<file path="config.mk">
export PLATFORM = asap7
export DESIGN_NAME = hi_arbiter_rr
export DESIGN_NICKNAME = d
export VERILOG_FILES = /design/src/rtl/hi_arb_pkg.sv /design/src/rtl/hi_rr_pick.sv /design/src/rtl/hi_arbiter_rr.sv
export SDC_FILE = /design/constraint.sdc
export NUM_CORES = 1
export LEC_CHECK = 0
export ABC_AREA = 0
export BUFFER_PORTS_ARGS = -buffer_cell BUFx2_ASAP7_75t_R
export CORE_AREA = 1 1 16.6 16.8
export CORNER = TC
export CTS_CLUSTER_DIAMETER = 8
export DETAILED_ROUTE_END_ITERATION = 8
export DIE_AREA = 0 0 17.6 17.8
export SLEW_MARGIN = 20
export SYNTH_ARGS = -nofsm -noshare
export SYNTH_HDL_FRONTEND = slang
export SYNTH_SLANG_ARGS = --single-unit
</file>
<file path="constraint.sdc">
# times in ps, capacitances in fF
create_clock -name ifclk -period 195 [get_ports ifclk]
set_input_delay 9.75 -clock ifclk [delete_from_list [all_inputs] [get_ports ifclk]]
set_output_delay 9.75 -clock ifclk [all_outputs]
set_load 5 [all_outputs]
</file>
<file path="src/rtl/hi_arb_pkg.sv">
// Shared widths and FSM state encoding for the Host Interface device-bus arbiter.
package hi_arb_pkg;

  localparam int TERM_W = 16;
  localparam int ADDR_W = 32;
  localparam int DATA_W = 32;
  localparam int STAT_W = 16;

  typedef enum logic [1:0] {
    ARB_IDLE,
    ARB_ACTIVE,
    ARB_FLUSH
  } arb_state_t;

endpackage

</file>
<file path="src/rtl/hi_rr_pick.sv">
// Rotating-priority encoder: first requester after 'last' (round-robin) or lowest index (fixed).
module hi_rr_pick #(
  parameter int N     = 2,
  parameter int IDX_W = $clog2(N)
) (
  input  logic [N-1:0]     req,
  input  logic [IDX_W-1:0] last,
  input  logic             rr_en,
  output logic [IDX_W-1:0] idx,
  output logic             valid
);

  // Scan from farthest to nearest so the nearest requester overwrites and wins.
  always_comb begin
    idx   = '0;
    valid = |req;
    if (rr_en) begin
      for (int i = N; i >= 1; i--) begin
        if (|(req & (N'(1) << ((int'(last) + i) % N))))
          idx = IDX_W'((int'(last) + i) % N);
      end
    end else begin
      for (int i = N - 1; i >= 0; i--) begin
        if (req[i])
          idx = IDX_W'(i);
      end
    end
  end

endmodule

</file>
<file path="src/rtl/hi_arbiter_rr.sv">
// N-host arbiter for the HI device bus: registered grant FSM, read_req replay and optional watchdog.
//   state      | meaning
//   ARB_IDLE   | no owner; downstream strobes/modes low; picks next host
//   ARB_ACTIVE | granted host drives the device port
//   ARB_FLUSH  | watchdog abort; grant held, bus quiet until host drops its mode
module hi_arbiter_rr
  import hi_arb_pkg::*;
#(
  parameter int NUM_HOSTS = 2,
  parameter int RR        = 1,
  parameter int TIMEOUT   = 0,
  parameter int TMO_W     = 16
) (
  input  logic                          ifclk,
  input  logic                          reset,
  input  logic [TERM_W*NUM_HOSTS-1:0]   I_di_term_addr,
  input  logic [ADDR_W*NUM_HOSTS-1:0]   I_di_reg_addr,
  input  logic [ADDR_W*NUM_HOSTS-1:0]   I_di_len,
  input  logic [NUM_HOSTS-1:0]          I_di_read_mode,
  input  logic [NUM_HOSTS-1:0]          I_di_write_mode,
  input  logic [NUM_HOSTS-1:0]          I_di_read_req,
  input  logic [NUM_HOSTS-1:0]          I_di_read,
  input  logic [NUM_HOSTS-1:0]          I_di_write,
  input  logic [DATA_W*NUM_HOSTS-1:0]   I_di_reg_datai,
  output logic [NUM_HOSTS-1:0]          O_di_read_rdy,
  output logic [NUM_HOSTS-1:0]          O_di_write_rdy,
  output logic [DATA_W*NUM_HOSTS-1:0]   O_di_reg_datao,
  output logic [STAT_W*NUM_HOSTS-1:0]   O_di_transfer_status,
  output logic [TERM_W-1:0]             di_term_addr,
  output logic [ADDR_W-1:0]             di_reg_addr,
  output logic [ADDR_W-1:0]             di_len,
  output logic                          di_read_mode,
  output logic                          di_write_mode,
  output logic                          di_read_req,
  output logic                          di_read,
  output logic                          di_write,
  output logic [DATA_W-1:0]             di_reg_datai,
  input  logic                          di_read_rdy,
  input  logic                          di_write_rdy,
  input  logic [DATA_W-1:0]             di_reg_datao,
  input  logic [STAT_W-1:0]             di_transfer_status,
  output logic [NUM_HOSTS-1:0]          grant,
  output logic [NUM_HOSTS-1:0]          timeout_err
);

  localparam int IDX_W = $clog2(NUM_HOSTS);

  arb_state_t           state;
  logic [IDX_W-1:0]     host;
  logic [IDX_W-1:0]     last_host;
  logic [IDX_W-1:0]     pick_idx;
  logic                 pick_valid;
  logic                 replay_q;
  logic                 active;
  logic                 hs;
  logic [NUM_HOSTS-1:0] req;
  logic [NUM_HOSTS-1:0] pending;
  logic [NUM_HOSTS-1:0] pend_acc;
  logic [TMO_W-1:0]     cnt;

  assign req    = I_di_read_mode | I_di_write_mode;
  assign active = (state == ARB_ACTIVE);
  assign hs     = (di_read & di_read_rdy) | (di_write & di_write_rdy);
  // grant is zero in IDLE, so a read_req in the arbitration cycle is still captured.
  assign pend_acc = pending | (I_di_read_req & ~grant);

  hi_rr_pick #(
    .N     (NUM_HOSTS),
    .IDX_W (IDX_W)
  ) u_pick (
    .req   (req),
    .last  (last_host),
    .rr_en (RR != 0),
    .idx   (pick_idx),
    .valid (pick_valid)
  );

  always_comb begin
    di_term_addr  = I_di_term_addr[int'(host)*TERM_W +: TERM_W];
    di_reg_addr   = I_di_reg_addr[int'(host)*ADDR_W +: ADDR_W];
    di_len        = I_di_len[int'(host)*ADDR_W +: ADDR_W];
    di_reg_datai  = I_di_reg_datai[int'(host)*DATA_W +: DATA_W];
    di_read_mode  = active & I_di_read_mode[host];
    di_write_mode = active & I_di_write_mode[host];
    di_read       = active & I_di_read[host];
    di_write      = active & I_di_write[host];
    di_read_req   = active & (I_di_read_req[host] | replay_q);
  end

  always_comb begin
    O_di_read_rdy        = '0;
    O_di_write_rdy       = '0;
    O_di_reg_datao       = '0;
    O_di_transfer_status = '0;
    for (int k = 0; k < NUM_HOSTS; k++) begin
      if (grant[k]) begin
        O_di_read_rdy[k]                         = active & di_read_rdy;
        O_di_write_rdy[k]                        = active & di_write_rdy;
        O_di_reg_datao[k*DATA_W +: DATA_W]       = di_reg_datao;
        O_di_transfer_status[k*STAT_W +: STAT_W] = di_transfer_status;
      end
    end
  end

  always_ff @(posedge ifclk or posedge reset) begin
    if (reset) begin
      state       <= ARB_IDLE;
      host        <= '0;
      last_host   <= IDX_W'(NUM_HOSTS - 1);
      pending     <= '0;
      cnt         <= '0;
      grant       <= '0;
      timeout_err <= '0;
      replay_q    <= 1'b0;
    end else begin
      pending  <= pend_acc;
      replay_q <= 1'b0;
      case (state)
        ARB_IDLE: begin
          cnt <= '0;
          if (pick_valid) begin
            host              <= pick_idx;
            grant             <= NUM_HOSTS'(1) << pick_idx;
            replay_q          <= pend_acc[pick_idx];
            pending[pick_idx] <= 1'b0;
            state             <= ARB_ACTIVE;
          end
        end
        ARB_ACTIVE: begin
          if (!req[host]) begin
            last_host <= host;
            grant     <= '0;
            state     <= ARB_IDLE;
          end else if (TIMEOUT > 0 && cnt == TMO_W'(TIMEOUT)) begin
            timeout_err[host] <= 1'b1;
            state             <= ARB_FLUSH;
          end else begin
            cnt <= hs ? '0 : cnt + 1'b1;
          end
        end
        ARB_FLUSH: begin
          if (!req[host]) begin
            last_host <= host;
            grant     <= '0;
            state     <= ARB_IDLE;
          end
        end
        default: state <= ARB_IDLE;
      endcase
    end
  end

endmodule

</file>
<file path="asap7_excerpts/config.mk">
# Excerpt of asap7/config.mk
# The design's config.mk overrides what is set with ?=.
export DONT_USE_CELLS          = *x1p*_ASAP7* *xp*_ASAP7*
export DONT_USE_CELLS          += SDF* ICG*
export PLACE_DENSITY ?= 0.60
export MIN_ROUTING_LAYER       ?= M2
export MIN_CLK_ROUTING_LAYER   ?= M4
export MAX_ROUTING_LAYER       ?= M7
</file>
<file path="asap7_excerpts/tech.lef">
# Excerpt of asap7/lef/asap7_tech_1x_201209.lef
LAYER M2
  TYPE ROUTING ;
  DIRECTION HORIZONTAL ;
  WIDTH 0.018 ;
  PITCH 0.045 0.036 ;
END M2
LAYER M3
  TYPE ROUTING ;
  DIRECTION VERTICAL ;
  PITCH 0.036 ;
  WIDTH 0.018 ;
END M3
LAYER M4
  TYPE ROUTING ;
  DIRECTION HORIZONTAL ;
  PITCH 0.048 ;
  WIDTH 0.024 ;
END M4
LAYER M5
  TYPE ROUTING ;
  DIRECTION VERTICAL ;
  PITCH 0.048 ;
  WIDTH 0.024 ;
END M5
LAYER M6
  TYPE ROUTING ;
  DIRECTION HORIZONTAL ;
  PITCH 0.064 ;
  WIDTH 0.032 ;
END M6
LAYER M7
  TYPE ROUTING ;
  DIRECTION VERTICAL ;
  PITCH 0.064 ;
  WIDTH 0.032 ;
  TYPE ROUTING ;
  DIRECTION VERTICAL ;
END M7
# Excerpt of asap7/lef/asap7sc7p5t_28_R_1x_220121a.lef
SITE asap7sc7p5t
  CLASS CORE ;
  SIZE 0.054 BY 0.270 ;
END asap7sc7p5t
</file>
<file path="asap7_excerpts/setRC.tcl">
# Excerpt of asap7/setRC.tcl
# kohm/um and fF/um, for estimates until the routed wires are extracted.
set_layer_rc -layer M2 -resistance 4.62311E-02 -capacitance 1.84542E-01
set_layer_rc -layer M3 -resistance 3.63251E-02 -capacitance 1.53955E-01
set_layer_rc -layer M4 -resistance 2.03083E-02 -capacitance 1.89434E-01
set_layer_rc -layer M5 -resistance 1.93005E-02 -capacitance 1.71593E-01
set_layer_rc -layer M6 -resistance 1.18619E-02 -capacitance 1.76146E-01
set_layer_rc -layer M7 -resistance 1.25311E-02 -capacitance 1.47030E-01
set_wire_rc -signal -resistance 3.23151E-02 -capacitance 1.73323E-01
set_wire_rc -clock -resistance 5.13971E-02 -capacitance 1.44549E-01
</file>
<file path="asap7_excerpts/cells.lib">
/* Excerpt of the cell library that the flow read, with its values unchanged. Cells: for some kinds
   of gate, the type with the most instances after synthesis of run 1. It also covers part of the
   worst setup path after synthesis of run 1. Some of that path's arcs have their delay table, with
   only the index points near the path's slews and loads. Of an arc's conditions, only those that
   set its delay on the path are kept. Units and nominal conditions, the same in each file, are
   given once. Other cells, attributes and tables are omitted. */
/* asap7/lib/NLDM/asap7sc7p5t_AO_RVT_TT_nldm_211120.lib.gz */
library (asap7sc7p5t_AO_RVT_TT_nldm_211120) {
  delay_model : table_lookup;
  capacitive_load_unit (1,ff);
  leakage_power_unit : "1pW";
  time_unit : "1ps";
  voltage_unit : "1V";
  input_threshold_pct_fall : 50;
  input_threshold_pct_rise : 50;
  nom_temperature : 25;
  nom_voltage : 0.7;
  output_threshold_pct_fall : 50;
  output_threshold_pct_rise : 50;
  slew_lower_threshold_pct_fall : 10;
  slew_lower_threshold_pct_rise : 10;
  slew_upper_threshold_pct_fall : 90;
  slew_upper_threshold_pct_rise : 90;
  operating_conditions (PVT_0P7V_25C) {
    process : 1;
    temperature : 25;
    voltage : 0.7;
  }
  lu_table_template (delay_template_7x7_x1) {
    variable_1 : input_net_transition;
    variable_2 : total_output_net_capacitance;
  }
  cell (AO21x1_ASAP7_75t_R) {
    area : 0.08748;
    leakage_power () {
      value : 121.333;
    }
    pin (Y) {
      direction : output;
      function : "(A1 * A2) + (B)";
      timing () {
        related_pin : "B";
        timing_sense : positive_unate;
        timing_type : combinational;
        when : "(!A1 * A2)";
        cell_fall (delay_template_7x7_x1) {
          index_1 ("5, 10, 20");
          index_2 ("2.88, 5.76");
          values ( \
            "29.1279, 38.7999", \
            "30.3734, 40.0511", \
            "32.9208, 42.6057" \
          );
        }
      }
    }
    pin (A1) {
      direction : input;
      capacitance : 0.556025;
      rise_capacitance : 0.556025;
      fall_capacitance : 0.547479;
    }
    pin (A2) {
      direction : input;
      capacitance : 0.57002;
      rise_capacitance : 0.57002;
      fall_capacitance : 0.56961;
    }
    pin (B) {
      direction : input;
      capacitance : 0.570737;
      rise_capacitance : 0.56451;
      fall_capacitance : 0.570737;
    }
  }
}
/* asap7/lib/NLDM/asap7sc7p5t_INVBUF_RVT_TT_nldm_220122.lib.gz */
library (asap7sc7p5t_INVBUF_RVT_TT_nldm_211120) {
  lu_table_template (delay_template_7x7_x1) {
    variable_1 : input_net_transition;
    variable_2 : total_output_net_capacitance;
  }
  cell (BUFx2_ASAP7_75t_R) {
    area : 0.0729;
    leakage_power () {
      value : 136.426;
    }
    pin (Y) {
      direction : output;
      function : "A";
      timing () {
        related_pin : "A";
        timing_sense : positive_unate;
        timing_type : combinational;
        cell_fall (delay_template_7x7_x1) {
          index_1 ("10, 20, 40, 80");
          index_2 ("2.88, 5.76");
          values ( \
            "23.2247, 28.4881", \
            "26.8191, 32.0155", \
            "33.4216, 38.7057", \
            "42.5447, 48.1008" \
          );
        }
      }
    }
    pin (A) {
      direction : input;
      capacitance : 0.534279;
      rise_capacitance : 0.534279;
      fall_capacitance : 0.53423;
    }
  }
}
/* asap7/lib/NLDM/asap7sc7p5t_SEQ_RVT_TT_nldm_220123.lib */
library (asap7sc7p5t_SEQ_RVT_TT_nldm_220123) {
  lu_table_template (delay_template_7x7) {
    variable_1 : input_net_transition;
    variable_2 : total_output_net_capacitance;
  }
  cell (DFFASRHQNx1_ASAP7_75t_R) {
    area : 0.37908;
    pin (QN) {
      direction : output;
      function : "IQN";
      timing () {
        related_pin : "CLK";
        timing_sense : non_unate;
        timing_type : rising_edge;
        cell_fall (delay_template_7x7) {
          index_1 ("5, 10");
          index_2 ("1.44, 2.88, 5.76");
          values ( \
            "58.133, 67.2161, 80.6453", \
            "59.8579, 68.9454, 82.3745" \
          );
        }
      }
    }
    pin (CLK) {
      direction : input;
      capacitance : 0.462899;
      rise_capacitance : 0.462899;
      fall_capacitance : 0.461096;
    }
    pin (D) {
      direction : input;
      capacitance : 0.561679;
      rise_capacitance : 0.561679;
      fall_capacitance : 0.558755;
    }
    pin (RESETN) {
      direction : input;
      capacitance : 0.73979;
      rise_capacitance : 0.73979;
      fall_capacitance : 0.737324;
    }
    pin (SETN) {
      direction : input;
      capacitance : 1.07945;
      rise_capacitance : 1.07724;
      fall_capacitance : 1.07945;
    }
    ff (IQN,IQNN) {
      clear : "!SETN";
      clocked_on : "CLK";
      next_state : "!D";
      preset : "!RESETN";
    }
  }
}
/* asap7/lib/NLDM/asap7sc7p5t_SIMPLE_RVT_TT_nldm_211120.lib.gz */
library (asap7sc7p5t_SIMPLE_RVT_TT_nldm_211120) {
  lu_table_template (delay_template_7x7_x1) {
    variable_1 : input_net_transition;
    variable_2 : total_output_net_capacitance;
  }
  cell (AND2x2_ASAP7_75t_R) {
    area : 0.08748;
    leakage_power () {
      value : 149.786;
    }
    pin (Y) {
      direction : output;
      function : "(A * B)";
      timing () {
        related_pin : "A";
        timing_sense : positive_unate;
        timing_type : combinational;
        cell_fall (delay_template_7x7_x1) {
          index_1 ("20, 40");
          index_2 ("1.44, 2.88");
          values ( \
            "25.4196, 28.5315", \
            "32.0602, 35.2617" \
          );
        }
      }
    }
    pin (A) {
      direction : input;
      capacitance : 0.483326;
      rise_capacitance : 0.483326;
      fall_capacitance : 0.470103;
    }
    pin (B) {
      direction : input;
      capacitance : 0.526322;
      rise_capacitance : 0.526025;
      fall_capacitance : 0.526322;
    }
  }
}
</file>
* Word-level counts from Yosys, hierarchy flattened
Index checks and enable logic that the tools add are counted.
** Storage, ports and cells
- Word-level logic and storage cells :: 87
- Bits of input ports :: 286
- Bits in registers :: 9
- Output and inout bits :: 221
** Cells by class
- $add $sub $neg :: 2
- Bitwise operators :: 19
- Eq/ne operators :: 4
- Magnitude comparators :: 3
- Reduce and logical (&&, ||, !) cells :: 11
- Shift operators :: 7
- Mux-type cells :: 35
** Operators by type and width (count)
- 64-bit by 7-bit indexed part select with 32-bit output :: 3
- 32-bit 2-to-1 mux :: 2
- 1-bit by 32-bit left shift with 2-bit output (first input constant) :: 2
- 16-bit 2-to-1 mux :: 2
- 32-bit by 6-bit indexed part select with 16-bit output :: 1
- 1-bit 2-to-1 mux :: 23
- 2-bit 2-to-1 mux :: 5
- 2-bit AND :: 4
- 2-bit case mux with 2 select lines :: 2
- 2-bit OR reduction :: 4
- 1-bit AND :: 7
- 2-bit AND reduction :: 3
- 1-bit by 2-bit less-than comparator with 1-bit output (second input constant) :: 2
- 2-bit inequality test (second input constant) :: 2
- 2-bit inverter :: 2
- 2-bit OR :: 2
- 3-bit AND reduction :: 1
- 1-bit adder (second input constant) :: 2
- 1-bit AND (first input constant) :: 2
- 2-bit by 1-bit equality test with 1-bit output (second input constant) :: 1
- 2-bit equality test (second input constant) :: 1
- 2-bit zero test :: 1
- 2-bit nonzero test :: 1
- 1-bit by 1-bit left shift with 2-bit output (first input constant) :: 1
- other kinds (5) :: 5

* Longest topological paths before layout
Gate-level depths: netlist of run 1.
- Word-level depth :: 15
- Depth in mapped cells :: 4
- Mapped depth without buffers :: 3

* Hierarchy
Synthesis of run 1 repeated with hierarchy kept, for this count alone.
** Second synthesis, totals
- Cells, all modules :: 423
- Area total of the unflattened synthesis :: 39.016 um^2
** Modules (own cells, without submodules)
- hi_arbiter_rr :: times used 1, area an instance 38.608 um^2, cells an instance 419, sequential area each 3.033 um^2
- hi_rr_pick :: times used 1, area an instance 0.408 um^2, cells an instance 4, sequential area each 0.000 um^2

* Worst setup path after synthesis of run 1
OpenSTA, ideal clock, no wires.
- Kind :: reg2out
- From :: register host
- To :: output di_reg_datai[10]
- Slack :: -4.4 ps
- Data arrival time :: 189.7 ps
- Data required time :: 185.2 ps
- Cell stages (with the launch flop) :: 5
- Buffers on the path :: 2
- Cell sequence :: DFFASRHQNx1 -> BUFx2 -> BUFx2 -> AND2x2 -> AO21x1
** Between the ends
- Longest elaborated chain between the ends :: 1
** Ends and longest elaborated chain
- from (decl) :: RTL line hi_arbiter_rr.sv:49 : logic [IDX_W-1:0] host;
- from (signal assigned) :: RTL line hi_arbiter_rr.sv:122 : host <= pick_idx;
- 64-bit by 7-bit indexed part select with 32-bit output :: RTL line hi_arbiter_rr.sv:82 : di_reg_datai = I_di_reg_datai[int'(host)*DATA_W +: DATA_W];
- to (decl) :: RTL line hi_arbiter_rr.sv:37 : output logic [DATA_W-1:0] di_reg_datai,
Every way passes these cells.

* Worst setup path after layout of run 1
- From :: register host
- To :: output di_reg_addr[12]
** Between the ends
- Longest elaborated chain between the ends :: 1
** Ends and longest elaborated chain
- 64-bit by 7-bit indexed part select with 32-bit output :: RTL line hi_arbiter_rr.sv:80 : di_reg_addr = I_di_reg_addr[int'(host)*ADDR_W +: ADDR_W];
- to (decl) :: RTL line hi_arbiter_rr.sv:30 : output logic [ADDR_W-1:0] di_reg_addr,
Every way passes these cells.

* The excerpt's cells in the synthesized netlist of run 1
** Instances and area
- AND2x2 :: count 217, area of all instances 18.983 um^2
- AO21x1 :: count 119, area of all instances 10.410 um^2
- BUFx2 :: count 38, area of all instances 2.770 um^2
- DFFASRHQNx1 :: count 8, area of all instances 3.033 um^2
- types not in the excerpt (17) :: count 45, area of all instances 4.068 um^2
- total :: count 427, area of all instances 39.264 um^2

* Worst setup path after synthesis of run 1, arc by arc
OpenSTA, ideal clock, no wires.
** Launch
- Kind :: reg2out
- Launch clock arrival :: 0.0 ps
** Arcs
- DFFASRHQNx1 :: timing arc CLK -> QN, edge in and out rise -> fall, input transition 0.0 ps, fanout 3, output load 2.36 fF, cell delay 62.2 ps
- BUFx2 :: timing arc A -> Y, edge in and out fall -> fall, input transition 34.4 ps, fanout 10, output load 5.31 fF, cell delay 36.0 ps
- BUFx2 :: timing arc A -> Y, edge in and out fall -> fall, input transition 22.7 ps, fanout 10, output load 4.70 fF, cell delay 31.0 ps
- AND2x2 :: timing arc A -> Y, edge in and out fall -> fall, input transition 20.4 ps, fanout 1, output load 0.57 fF, cell delay 23.7 ps
- AO21x1 :: timing arc B -> Y, edge in and out fall -> fall, input transition 7.3 ps, fanout 1, output load 5.00 fF, cell delay 36.8 ps
** At the end point
- Data arrival time :: 189.7 ps
- Data required time :: 185.2 ps
- Slack :: -4.4 ps

==> qor.csv, run 1 <==
stage,metric,value,unit
final_layout,layout cell share with drive strength beyond 1,93.4,%
setup_path,Crit path required time,185,ps
detailed_routing,First-pass DRT Iterations,3,
timing,slew margin rel.,77.3,%
setup_path,Crit Reg-Reg Endpoint,grant[1],
timing,Worst Max-Slew Pin Slew,72.5,ps
worst_hold_path,Hold WC Path Type,in -> reg,
cts,CTS tree,done,
grt,vias in the first global route,5764,
timing,Tcrit/Tclk final,136,%
floorplan,num rows,58,
cts,clock tree sinks,8,
detailed_routing,remaining antenna violation count after routing,0,
timing,Peak Freq,3.76,GHz
grt,global-route wire length before repair,3.09,mm
placement,hpwl dp,1.91,mm
pwr,Static Leak,95.3,nW
floorplan,die span in y,17.8,µm
logic_synthesis,Syn Inst Count,427,
grt,largest net degree at the start of global routing,42,
setup_path,Register-to-Register Path Depth,4,
timing,Hold Fails Final Rpt,0,
run_status,status,"complete, but fails checks",
setup_path,crit start category,flip-flop,
grt,grt total ovfl,0,
logic_synthesis,Synth Area per Inst,0.0920,µm²
logic_synthesis,Yosys reg bits,8,
logic_synthesis,Synth cell types,21,
grt,Overall Global Routing Usage,7.56,%
logic_synthesis,Yosys warning count,1,
logic_synthesis,register area share after synthesis,7.72,%
cts,CTS max path bufs,2,
timing,final worst slack,-71.0,ps
logic_synthesis,Synth area leader,AND2x2,
setup_path,CP startpoint,host,
timing,clock skew,1.51,ps
floorplan,DIE WIDTH,17.6,µm
cts,maximum level of the CTS H-tree,1,
floorplan,total core area,244,µm²
pwr,VDD IR-drop max,14.4,mV
pwr,Power Dens Cells,38000,nW/µm²
cts,Worst-Skew Late Latency,46,ps
detailed_routing,DR vias,6120,
logic_synthesis,prevailing post-synth register cell,DFFASRHQNx1,
timing,minimum clock period,266,ps
setup_path,kind of critical path,reg -> out,
setup_path,worst r2r src,host,
detailed_routing,drt wl/cell,2.16,µm
detailed_routing,final WL,2.26,mm
logic_synthesis,async set-reset flop share out of synthesis,100,%
cts,CTS Buf Count,3,
timing,RSZ-0062 raised after global routing,true,
final_layout,# diodes,0,
logic_synthesis,most common cell in the netlist,AND2x2,
placement,placed insts,1038,
timing,Final Setup Violations,221,
timing,max-slew violation count,0,
placement,"Cell Area, Placed",81.2,µm²
final_layout,"Area growth, synth to finish",129,%
detailed_routing,Initial DRC Count,99,
setup_path,R2R setup slack,-6,ps
timing,Hold Slack,4.90,ps
setup_path,endpoint class of the critical path,output pin,
placement,Port Buf Inserts,504,
logic_synthesis,synth cell count leaders,"217 x AND2x2, 119 x AO21x1, 38 x BUFx2",
final_layout,# fillers,1160,
floorplan,I/O Pins,507,
run_status,failing checks,setup timing,
placement,RePlAce Congestion,0.599,
detailed_routing,# DRC,0,
floorplan,Initial Util,16.1,%
setup_path,crit path to,di_reg_addr[12],
logic_synthesis,Mapped Area,39.3,µm²
logic_synthesis,Synth area leaders,"AND2x2 48%, AO21x1 27%, DFFASRHQNx1 7.7%",
cts,Root Driver,BUFx4,
cts,"Reg clk slew, reported paths",12,ps
final_layout,design area,90.0,µm²
setup_path,CP Max Fanout,40,
setup_path,critical path data arrival time,256,ps
final_layout,fin cells,1049,
final_layout,# nets final,1221,
floorplan,die area,313,µm²
flow_run,max cap viols,0,
detailed_routing,Vias/cell,5.83,
logic_synthesis,top cell type's share of synthesized area,48.3,%
final_layout,fin util,36.9,%
worst max-delay path, stage by stage, from the launching register on:
cell	delay, ps
DFFASRHQNx1	64
BUFx6f	32
INVx8	16
BUFx12f	22
AO21x2	31
BUFx2	27
stage by stage:
| stage | worst slack [ps] | power, W | TNS, ps |
|---|---|---|---|
| finish | -71.0 | 0.00342 | -9966 |
| global route | -76.3 | 0.00352 | -11618 |
| CTS | -66.7 | 0.00312 | -10037 |
| floorplan | -1.90 | 0.00209 | -16.5 |
| global placement | -17.2 | 0.00290 | -1491 |
| detailed placement | -18.3 | 0.00290 | -1656 |
per-layer routing:
metal,up-vias,track usage (%),wire (µm)
M7,-,0,0
M6,0,0,0
M5,0,3.83,217
M4,281,4.33,383
M3,646,13.4,897
M2,2808,16.0,763
M1,2385,-,-
final cells by class:
cell class                      instances  area (µm²)  area share (%)
Clock buffer                            3       0.306           0.340
Sequential cell                         8        3.03            3.37
Tie cell                               10       0.437           0.486
Timing Repair Buffer                  535        47.4            52.7
Multi-Input combinational cell        370        35.0            38.9
Inverter                                7       0.437           0.486
Tap cell                              116        3.38            3.76
registers in the layout (all words and copies together) (netlist names):
register   flops
grant          2
host           1
last_host      1
pending        2
replay_q       1
state          1
power by group:
group | leakage [nW] | switching, W | internal (W)
logic | 93.5 | 0.00164 | 0.00164
registers | 1.44 | 0.0000162 | 0.0000791
clock network | 0.358 | 0.0000156 | 0.0000275
total | 95.3 | 0.00168 | 0.00174
repair_timing:
item	CTS	global route
pin swaps	21	44
resized for setup	107	154
hold buffers	2	0
gates cloned	0	4
setup endpoints to repair	219	221
setup buffers	1	1
endpoints found under the hold margin	8	0
how the worst min path moves through the flow:
stage	startpoint	to	slack [ps]	depth (start not counted)
floorplan	reset	grant[0]	6	1
global placement	reset	grant[0]	27	2
detailed placement	reset	grant[0]	28	2
CTS	I_di_read_req[0]	pending[0]	5	3
global route	I_di_read_req[0]	pending[0]	6	3
finish	I_di_read_req[0]	pending[0]	5	3
placed cells by master, fill, tap and decap left out, drive strengths merged:
cell / n
AND2: 217
AND3: 5
AO21: 119
AO32: 1
AO33: 1
AOI21: 1
BUF: 538
DFFASRHQN: 8
INV: 7
NAND2: 2
NOR2: 6
OA21: 6
OA211: 2
OA22: 2
OAI21: 3
OR2: 3
OR3: 2
TIEHI: 8
TIELO: 2
cells by family (layout without fill, tap and decap cells):
family | Yosys count | after routing | share of synthesized area [%]
buffers and inverters | 47 | 545 | 8.43
other | 2 | 10 | 0.223
DFF | 8 | 8 | 7.72
AOI/OAI and AO/OA | 135 | 135 | 31.3
and+or+nand+nor | 235 | 235 | 52.4
No activity file was read; power rests on OpenSTA's default activity.
==> run 2: changes to the inputs <==
--- a/config.mk
+++ b/config.mk
@@ -12,6 +12,7 @@
 export CTS_CLUSTER_DIAMETER = 8
 export DETAILED_ROUTE_END_ITERATION = 8
 export DIE_AREA = 0 0 17.6 17.8
+export SETUP_SLACK_MARGIN = 40.0
 export SLEW_MARGIN = 20
 export SYNTH_ARGS = -nofsm -noshare
 export SYNTH_HDL_FRONTEND = slang
==> qor.csv, run 2 (synthesis results as in run 1) <==
stage,metric,value,unit,change
final_layout,layout cell share with drive strength beyond 1,95.0,%,+1.6 points
final_layout,# nets final,1245,,+2.0%
final_layout,# diodes,0,,unchanged
cts,maximum level of the CTS H-tree,1,,unchanged
cts,Root Driver,BUFx4,,
cts,clock tree sinks,8,,unchanged
floorplan,num rows,58,,unchanged
final_layout,Register Area,3.03,µm²,unchanged
grt,largest net degree at the start of global routing,33,,-21%
detailed_routing,# DRC,0,,unchanged
run_status,failing checks,setup timing,,
timing,max-slew violation count,0,,unchanged
floorplan,DIE WIDTH,17.6,µm,unchanged
floorplan,total core area,244,µm²,unchanged
detailed_routing,Vias/cell,5.90,,+1.1%
floorplan,die span in y,17.8,µm,unchanged
floorplan,I/O Pins,507,,unchanged
grt,grt total ovfl,0,,unchanged
flow_run,max cap viols,0,,unchanged
timing,final worst slack,-70.3,ps,+0.744 ps
cts,Worst-Skew Late Latency,46,ps,about the same
detailed_routing,Initial DRC Count,62,,-37%
setup_path,critical path data arrival time,256,ps,about the same
worst_hold_path,Hold WC Path Type,in -> reg,,
timing,Worst Max-Slew Pin Slew,74.3,ps,+1.81 ps
run_status,status,"complete, but fails checks",,
cts,CTS tree,done,,
grt,global-route wire length before repair,3.53,mm,+14%
timing,slew margin rel.,76.8,%,-0.57 points
setup_path,endpoint class of the critical path,output pin,,
floorplan,die area,313,µm²,unchanged
timing,minimum clock period,265,ps,-0.744 ps
detailed_routing,First-pass DRT Iterations,4,,+1
cts,"Reg clk slew, reported paths",13,ps,about the same
timing,RSZ-0062 raised after global routing,true,,
detailed_routing,final WL,2.57,mm,+13%
setup_path,crit start category,flip-flop,,
grt,Overall Global Routing Usage,8.82,%,+1.3 points
placement,hpwl dp,2.09,mm,+9.6%
cts,CTS max path bufs,2,,unchanged
final_layout,multi-input logic area,39.7,µm²,+14%
grt,vias in the first global route,6383,,+11%
setup_path,CP Max Fanout,26,,-35%
detailed_routing,drt wl/cell,2.39,µm,+11%
pwr,VDD IR-drop max,11.1,mV,-23%
final_layout,# fillers,1179,,+1.6%
timing,clock skew,1.52,ps,+0.0161 ps
timing,Hold Fails Final Rpt,0,,unchanged
pwr,Power Dens Cells,36800,nW/µm²,-3.3%
final_layout,"Area growth, synth to finish",147,%,
floorplan,Initial Util,16.1,%,unchanged
placement,DP Worst Slack,-23.9,ps,-5.59 ps
placement,Port Buf Inserts,504,,unchanged
setup_path,kind of critical path,reg -> out,,
timing,Final Setup Violations,224,,+1.4%
timing,Peak Freq,3.77,GHz,+0.28%
final_layout,most frequent cells in the layout,"404 x BUFx2, 135 x AND2x2, 108 x AO21x2",,
pwr,Static Leak,113,nW,+19%
timing,setup TNS,-11282,ps,-1316 ps
setup_path,Crit path required time,185,ps,about the same
final_layout,"commonest non-fill, non-tap cell in the layout",BUFx2,,
final_layout,biggest regs,"grant x2, pending x2",,
placement,RePlAce Congestion,0.630,,+5.1%
cts,CTS Buf Count,3,,unchanged
timing,Tcrit/Tclk final,136,%,-0.38 points
detailed_routing,remaining antenna violation count after routing,0,,unchanged
detailed_routing,DR vias,6330,,+3.4%
run 2: worst max-delay path, cell delays in order, from the launching register on:
cell	delay [ps]
DFFASRHQNx1	59
BUFx6f	29
BUFx6f	25
AND2x2	32
AO21x2	25
BUFx2	27
run 2: path summary, 6_finish.rpt:
kind,from,endpoint,slack [ps],cells past startpoint
worst max-delay path,host,di_reg_addr[17],-70,5
worst min-delay path,I_di_read_req[0],pending[0],6,3
worst max register to register,grant[1],grant[1],-55,8
worst min register to register,pending[1],pending[1],74,2
max in group asynchronous,reset,last_host,140,4
min in group asynchronous,reset,grant[0],12,4
run 2: what timing repair did:
item / 4_1_cts / 5_1_grt
hold buffers: 2 / 0
endpoints found under the setup margin: 227 / 227
hold endpoints to repair: 8 / 0
pin swaps: 4 / 11
gates resized for setup: 236 / 120
gates cloned: 7 / 4
setup buffers: 5 / 8
run 2: cell type report:
class,instances,share of cell area [%]
clock buffer,3,0.315
tap,116,3.49
inverter,7,0.466
timing repair buffer,558,51.2
multi-input combinational,370,40.9
tie,10,0.451
sequential,8,3.12
timing repair inverter,1,0.0601
run 2: per-layer routing:
layer	part of all wire, %	vias to the layer above	track usage [%]	wire length, µm
M7	0	-	0	0
M6	0	0	0	0
M5	8.7	0	4.42	224
M4	20	225	7.36	523
M3	42	661	16.6	1070
M2	29	3011	15.3	744
M1	-	2433	-	-
run 2: power by group:
group	total [W]	switching [W]	internal [W]	leakage, nW
clock	0.0000434	0.0000159	0.0000275	0.358
combinational	0.00343	0.00172	0.00171	112
sequential	0.0000966	0.0000174	0.0000791	1.44
run 2: through the flow:
stage               total power [W]  instances  instance area (µm²)  utilization [%]  hold slack [ps]
floorplan                   0.00219        435                 43.7                -             5.93
global placement            0.00299       1044                 83.7             34.4             28.9
detailed placement          0.00298       1044                 83.7             34.4             29.1
CTS                         0.00336       1061                 92.1             37.8             7.00
global route                0.00368       1073                 97.1             39.9             8.19
finish                      0.00357       1073                 97.1             39.9             6.24
==> run 3: changes to the inputs <==
--- a/config.mk
+++ b/config.mk
@@ -7,11 +7,12 @@
 export LEC_CHECK = 0
 export ABC_AREA = 0
 export BUFFER_PORTS_ARGS = -buffer_cell BUFx2_ASAP7_75t_R
-export CORE_AREA = 1 1 16.6 16.8
+export CORE_AREA = 1 1 16.3 16.5
 export CORNER = TC
 export CTS_CLUSTER_DIAMETER = 8
 export DETAILED_ROUTE_END_ITERATION = 8
-export DIE_AREA = 0 0 17.6 17.8
+export DIE_AREA = 0 0 17.3 17.5
+export PLACE_DENSITY = 0.56
 export SETUP_SLACK_MARGIN = 40.0
 export SLEW_MARGIN = 20
 export SYNTH_ARGS = -nofsm -noshare
==> constraint.sdc (replaced) <==
# times in ps, capacitances in fF
create_clock -name ifclk -period 275 [get_ports ifclk]
set_input_delay 13.75 -clock ifclk [delete_from_list [all_inputs] [get_ports ifclk]]
set_output_delay 13.75 -clock ifclk [all_outputs]
set_load 5 [all_outputs]
==> qor.csv, run 3 (synthesis results as in run 1) <==
stage,metric,value,unit,change
pwr,VDD IR-drop max,8.89,mV,-20%
timing,Hold Fails Final Rpt,0,,unchanged
floorplan,total core area,234,µm²,-3.8%
grt,Overall Global Routing Usage,8.29,%,-0.53 points
detailed_routing,DR vias,6307,,-0.36%
timing,Peak Freq,3.72,GHz,
setup_path,crit start category,flip-flop,,
final_layout,# fillers,1189,,+0.85%
worst_hold_path,min-delay src,I_di_read_req[0],,
timing,Worst Max-Slew Pin Slew,74.4,ps,+0.0569 ps
pwr,Sw Ratio,49.1,%,-0.14 points
timing,minimum clock period,269,ps,
setup_path,Crit path required time,261,ps,+76 ps
final_layout,# nets final,1237,,-0.64%
placement,"Cell Area, Placed",78.3,µm²,-6.5%
final_layout,# diodes,0,,unchanged
detailed_routing,Initial DRC Count,97,,+56%
grt,vias in the first global route,5596,,-12%
setup_path,CP Max Fanout,9,,-65%
cts,maximum level of the CTS H-tree,1,,unchanged
detailed_routing,First-pass DRT Iterations,2,,-2
cts,CTS tree,done,,
final_layout,biggest regs,"grant x2, pending x2",,
pwr,Comb pwr share,96.1,%,about the same
detailed_routing,final WL,2.53,mm,-1.4%
cts,CTS max path bufs,2,,unchanged
floorplan,I/O Pins,507,,unchanged
flow_run,max cap viols,0,,unchanged
pwr,sequential share of power,2.7,%,about the same
final_layout,design area,91.3,µm²,-5.9%
pwr,clock share of power,1.2,%,about the same
detailed_routing,Vias/cell,5.93,,+0.57%
final_layout,"commonest non-fill, non-tap cell in the layout",BUFx2,,
floorplan,die area,303,µm²,-3.4%
detailed_routing,remaining antenna violation count after routing,0,,unchanged
pwr,Net Sw Power,0.00123,W,-30%
timing,max-slew violation count,0,,unchanged
final_layout,most frequent cells in the layout,"358 x BUFx2, 190 x AND2x2, 138 x BUFx3",,
grt,largest net degree at the start of global routing,68,,+110%
final_layout,multi-input logic area,34.5,µm²,-13%
placement,DP Worst Slack,20.9,ps,+44.8 ps
final_layout,Register Area,3.03,µm²,unchanged
timing,clock skew,0.701,ps,-0.823 ps
pwr,overall power,0.00251,W,-30%
cts,clock tree sinks,8,,unchanged
setup_path,kind of critical path,reg -> out,,
timing,final worst slack,6.08,ps,+76.4 ps
grt,grt total ovfl,0,,unchanged
detailed_routing,drt wl/cell,2.38,µm,-0.48%
pwr,Static Leak,99.3,nW,-12%
final_layout,layout cell share with drive strength beyond 1,83.2,%,-12 points
cts,Root Driver,BUFx4,,
detailed_routing,# DRC,0,,unchanged
timing,slew margin rel.,76.8,%,about the same
final_layout,"Area growth, synth to finish",133,%,
placement,RePlAce Congestion,0.611,,-3.0%
worst_hold_path,Hold WC Path Type,in -> reg,,
floorplan,die span in y,17.5,µm,-1.7%
placement,hpwl dp,2.00,mm,-4.2%
pwr,Power Dens Cells,27500,nW/µm²,-25%
setup_path,critical path data arrival time,255,ps,about the same
timing,RSZ-0062 raised after global routing,true,,
cts,CTS Buf Count,3,,unchanged
placement,Port Buf Inserts,504,,unchanged
grt,global-route wire length before repair,3.19,mm,-9.6%
timing,Final Setup Violations,0,,-100%
setup_path,CP startpoint,host,,
timing,Tcrit/Tclk final,97.8,%,
setup_path,worst r2r src,host,,
cts,Worst-Skew Late Latency,46,ps,about the same
floorplan,DIE WIDTH,17.3,µm,-1.7%
cts,"Reg clk slew, reported paths",13,ps,about the same
pwr,internal power,0.00128,W,-29%
floorplan,Initial Util,16.8,%,+0.63 points
run_status,status,completed,,
floorplan,num rows,57,,-1.7%
setup_path,endpoint class of the critical path,output pin,,
==> run 3: path summary, 6_finish.rpt <==
path                            depth (start not counted)          endpoint  slack, ps
worst max-delay path                                    6  di_reg_datai[10]          6
worst min-delay path                                    3        pending[0]         12
worst max register to register                          6          state[0]         64
worst min register to register                          2        pending[1]         75
max in group asynchronous                               4         last_host        217
min in group asynchronous                               4          replay_q         16
==> run 3: layout make-up <==
class	instances	area share, %
Multi-Input combinational cell	370	37.7
Tie cell	10	0.479
Timing Repair Buffer	550	53.9
Inverter	7	0.495
Tap cell	114	3.64
Clock buffer	3	0.335
Timing Repair inverter	1	0.0958
Sequential cell	8	3.32
==> run 3: metal layers <==
metal / global-route usage, % / routed length (µm)
M4: 4.77 / 356
M6: 0 / 0
M7: 0 / 0
M2: 16.8 / 849
M3: 14.4 / 1040
M5: 5.29 / 280
==> run 3: critical path: stages, from the launching register on <==
cell and delay, ps:
DFFASRHQNx1 60, BUFx6f 27, BUFx6f 24, BUFx16f 25, AND2x2 20, AO21x1 24, BUFx3 25
==> run 3: power groups by stage <==
stage	clock, W	combinational, W	sequential, W
after global routing	0.0000327	0.00248	0.0000694
after global placement	0	0.00188	0.0000738
after floorplan	0	0.00136	0.0000685
final	0.0000310	0.00241	0.0000681
after detailed placement	0	0.00187	0.0000744
after CTS	0.0000314	0.00194	0.0000682
==> run 3: stage by stage <==
step,setup TNS (ps),instances,hold WS [ps],utilization [%]
after global routing,-9.99,1063,10.9,39.0
after detailed placement,0,1023,31.9,33.4
after global placement,0,1023,31.8,33.4
after CTS,0,1032,8.18,34.1
after floorplan,0,435,9.93,-
final,0,1063,11.7,39.0
==> run 3: what timing repair did <==
| item | 4_1_cts | 5_1_grt |
|---|---|---|
| pin swaps | 0 | 46 |
| endpoints found under the setup margin | 219 | 218 |
| cloned | 2 | 17 |
| endpoints found under the hold margin | 8 | 0 |
| hold buffers | 2 | 0 |
| setup buffers | 2 | 14 |
| gates resized for setup | 28 | 243 |
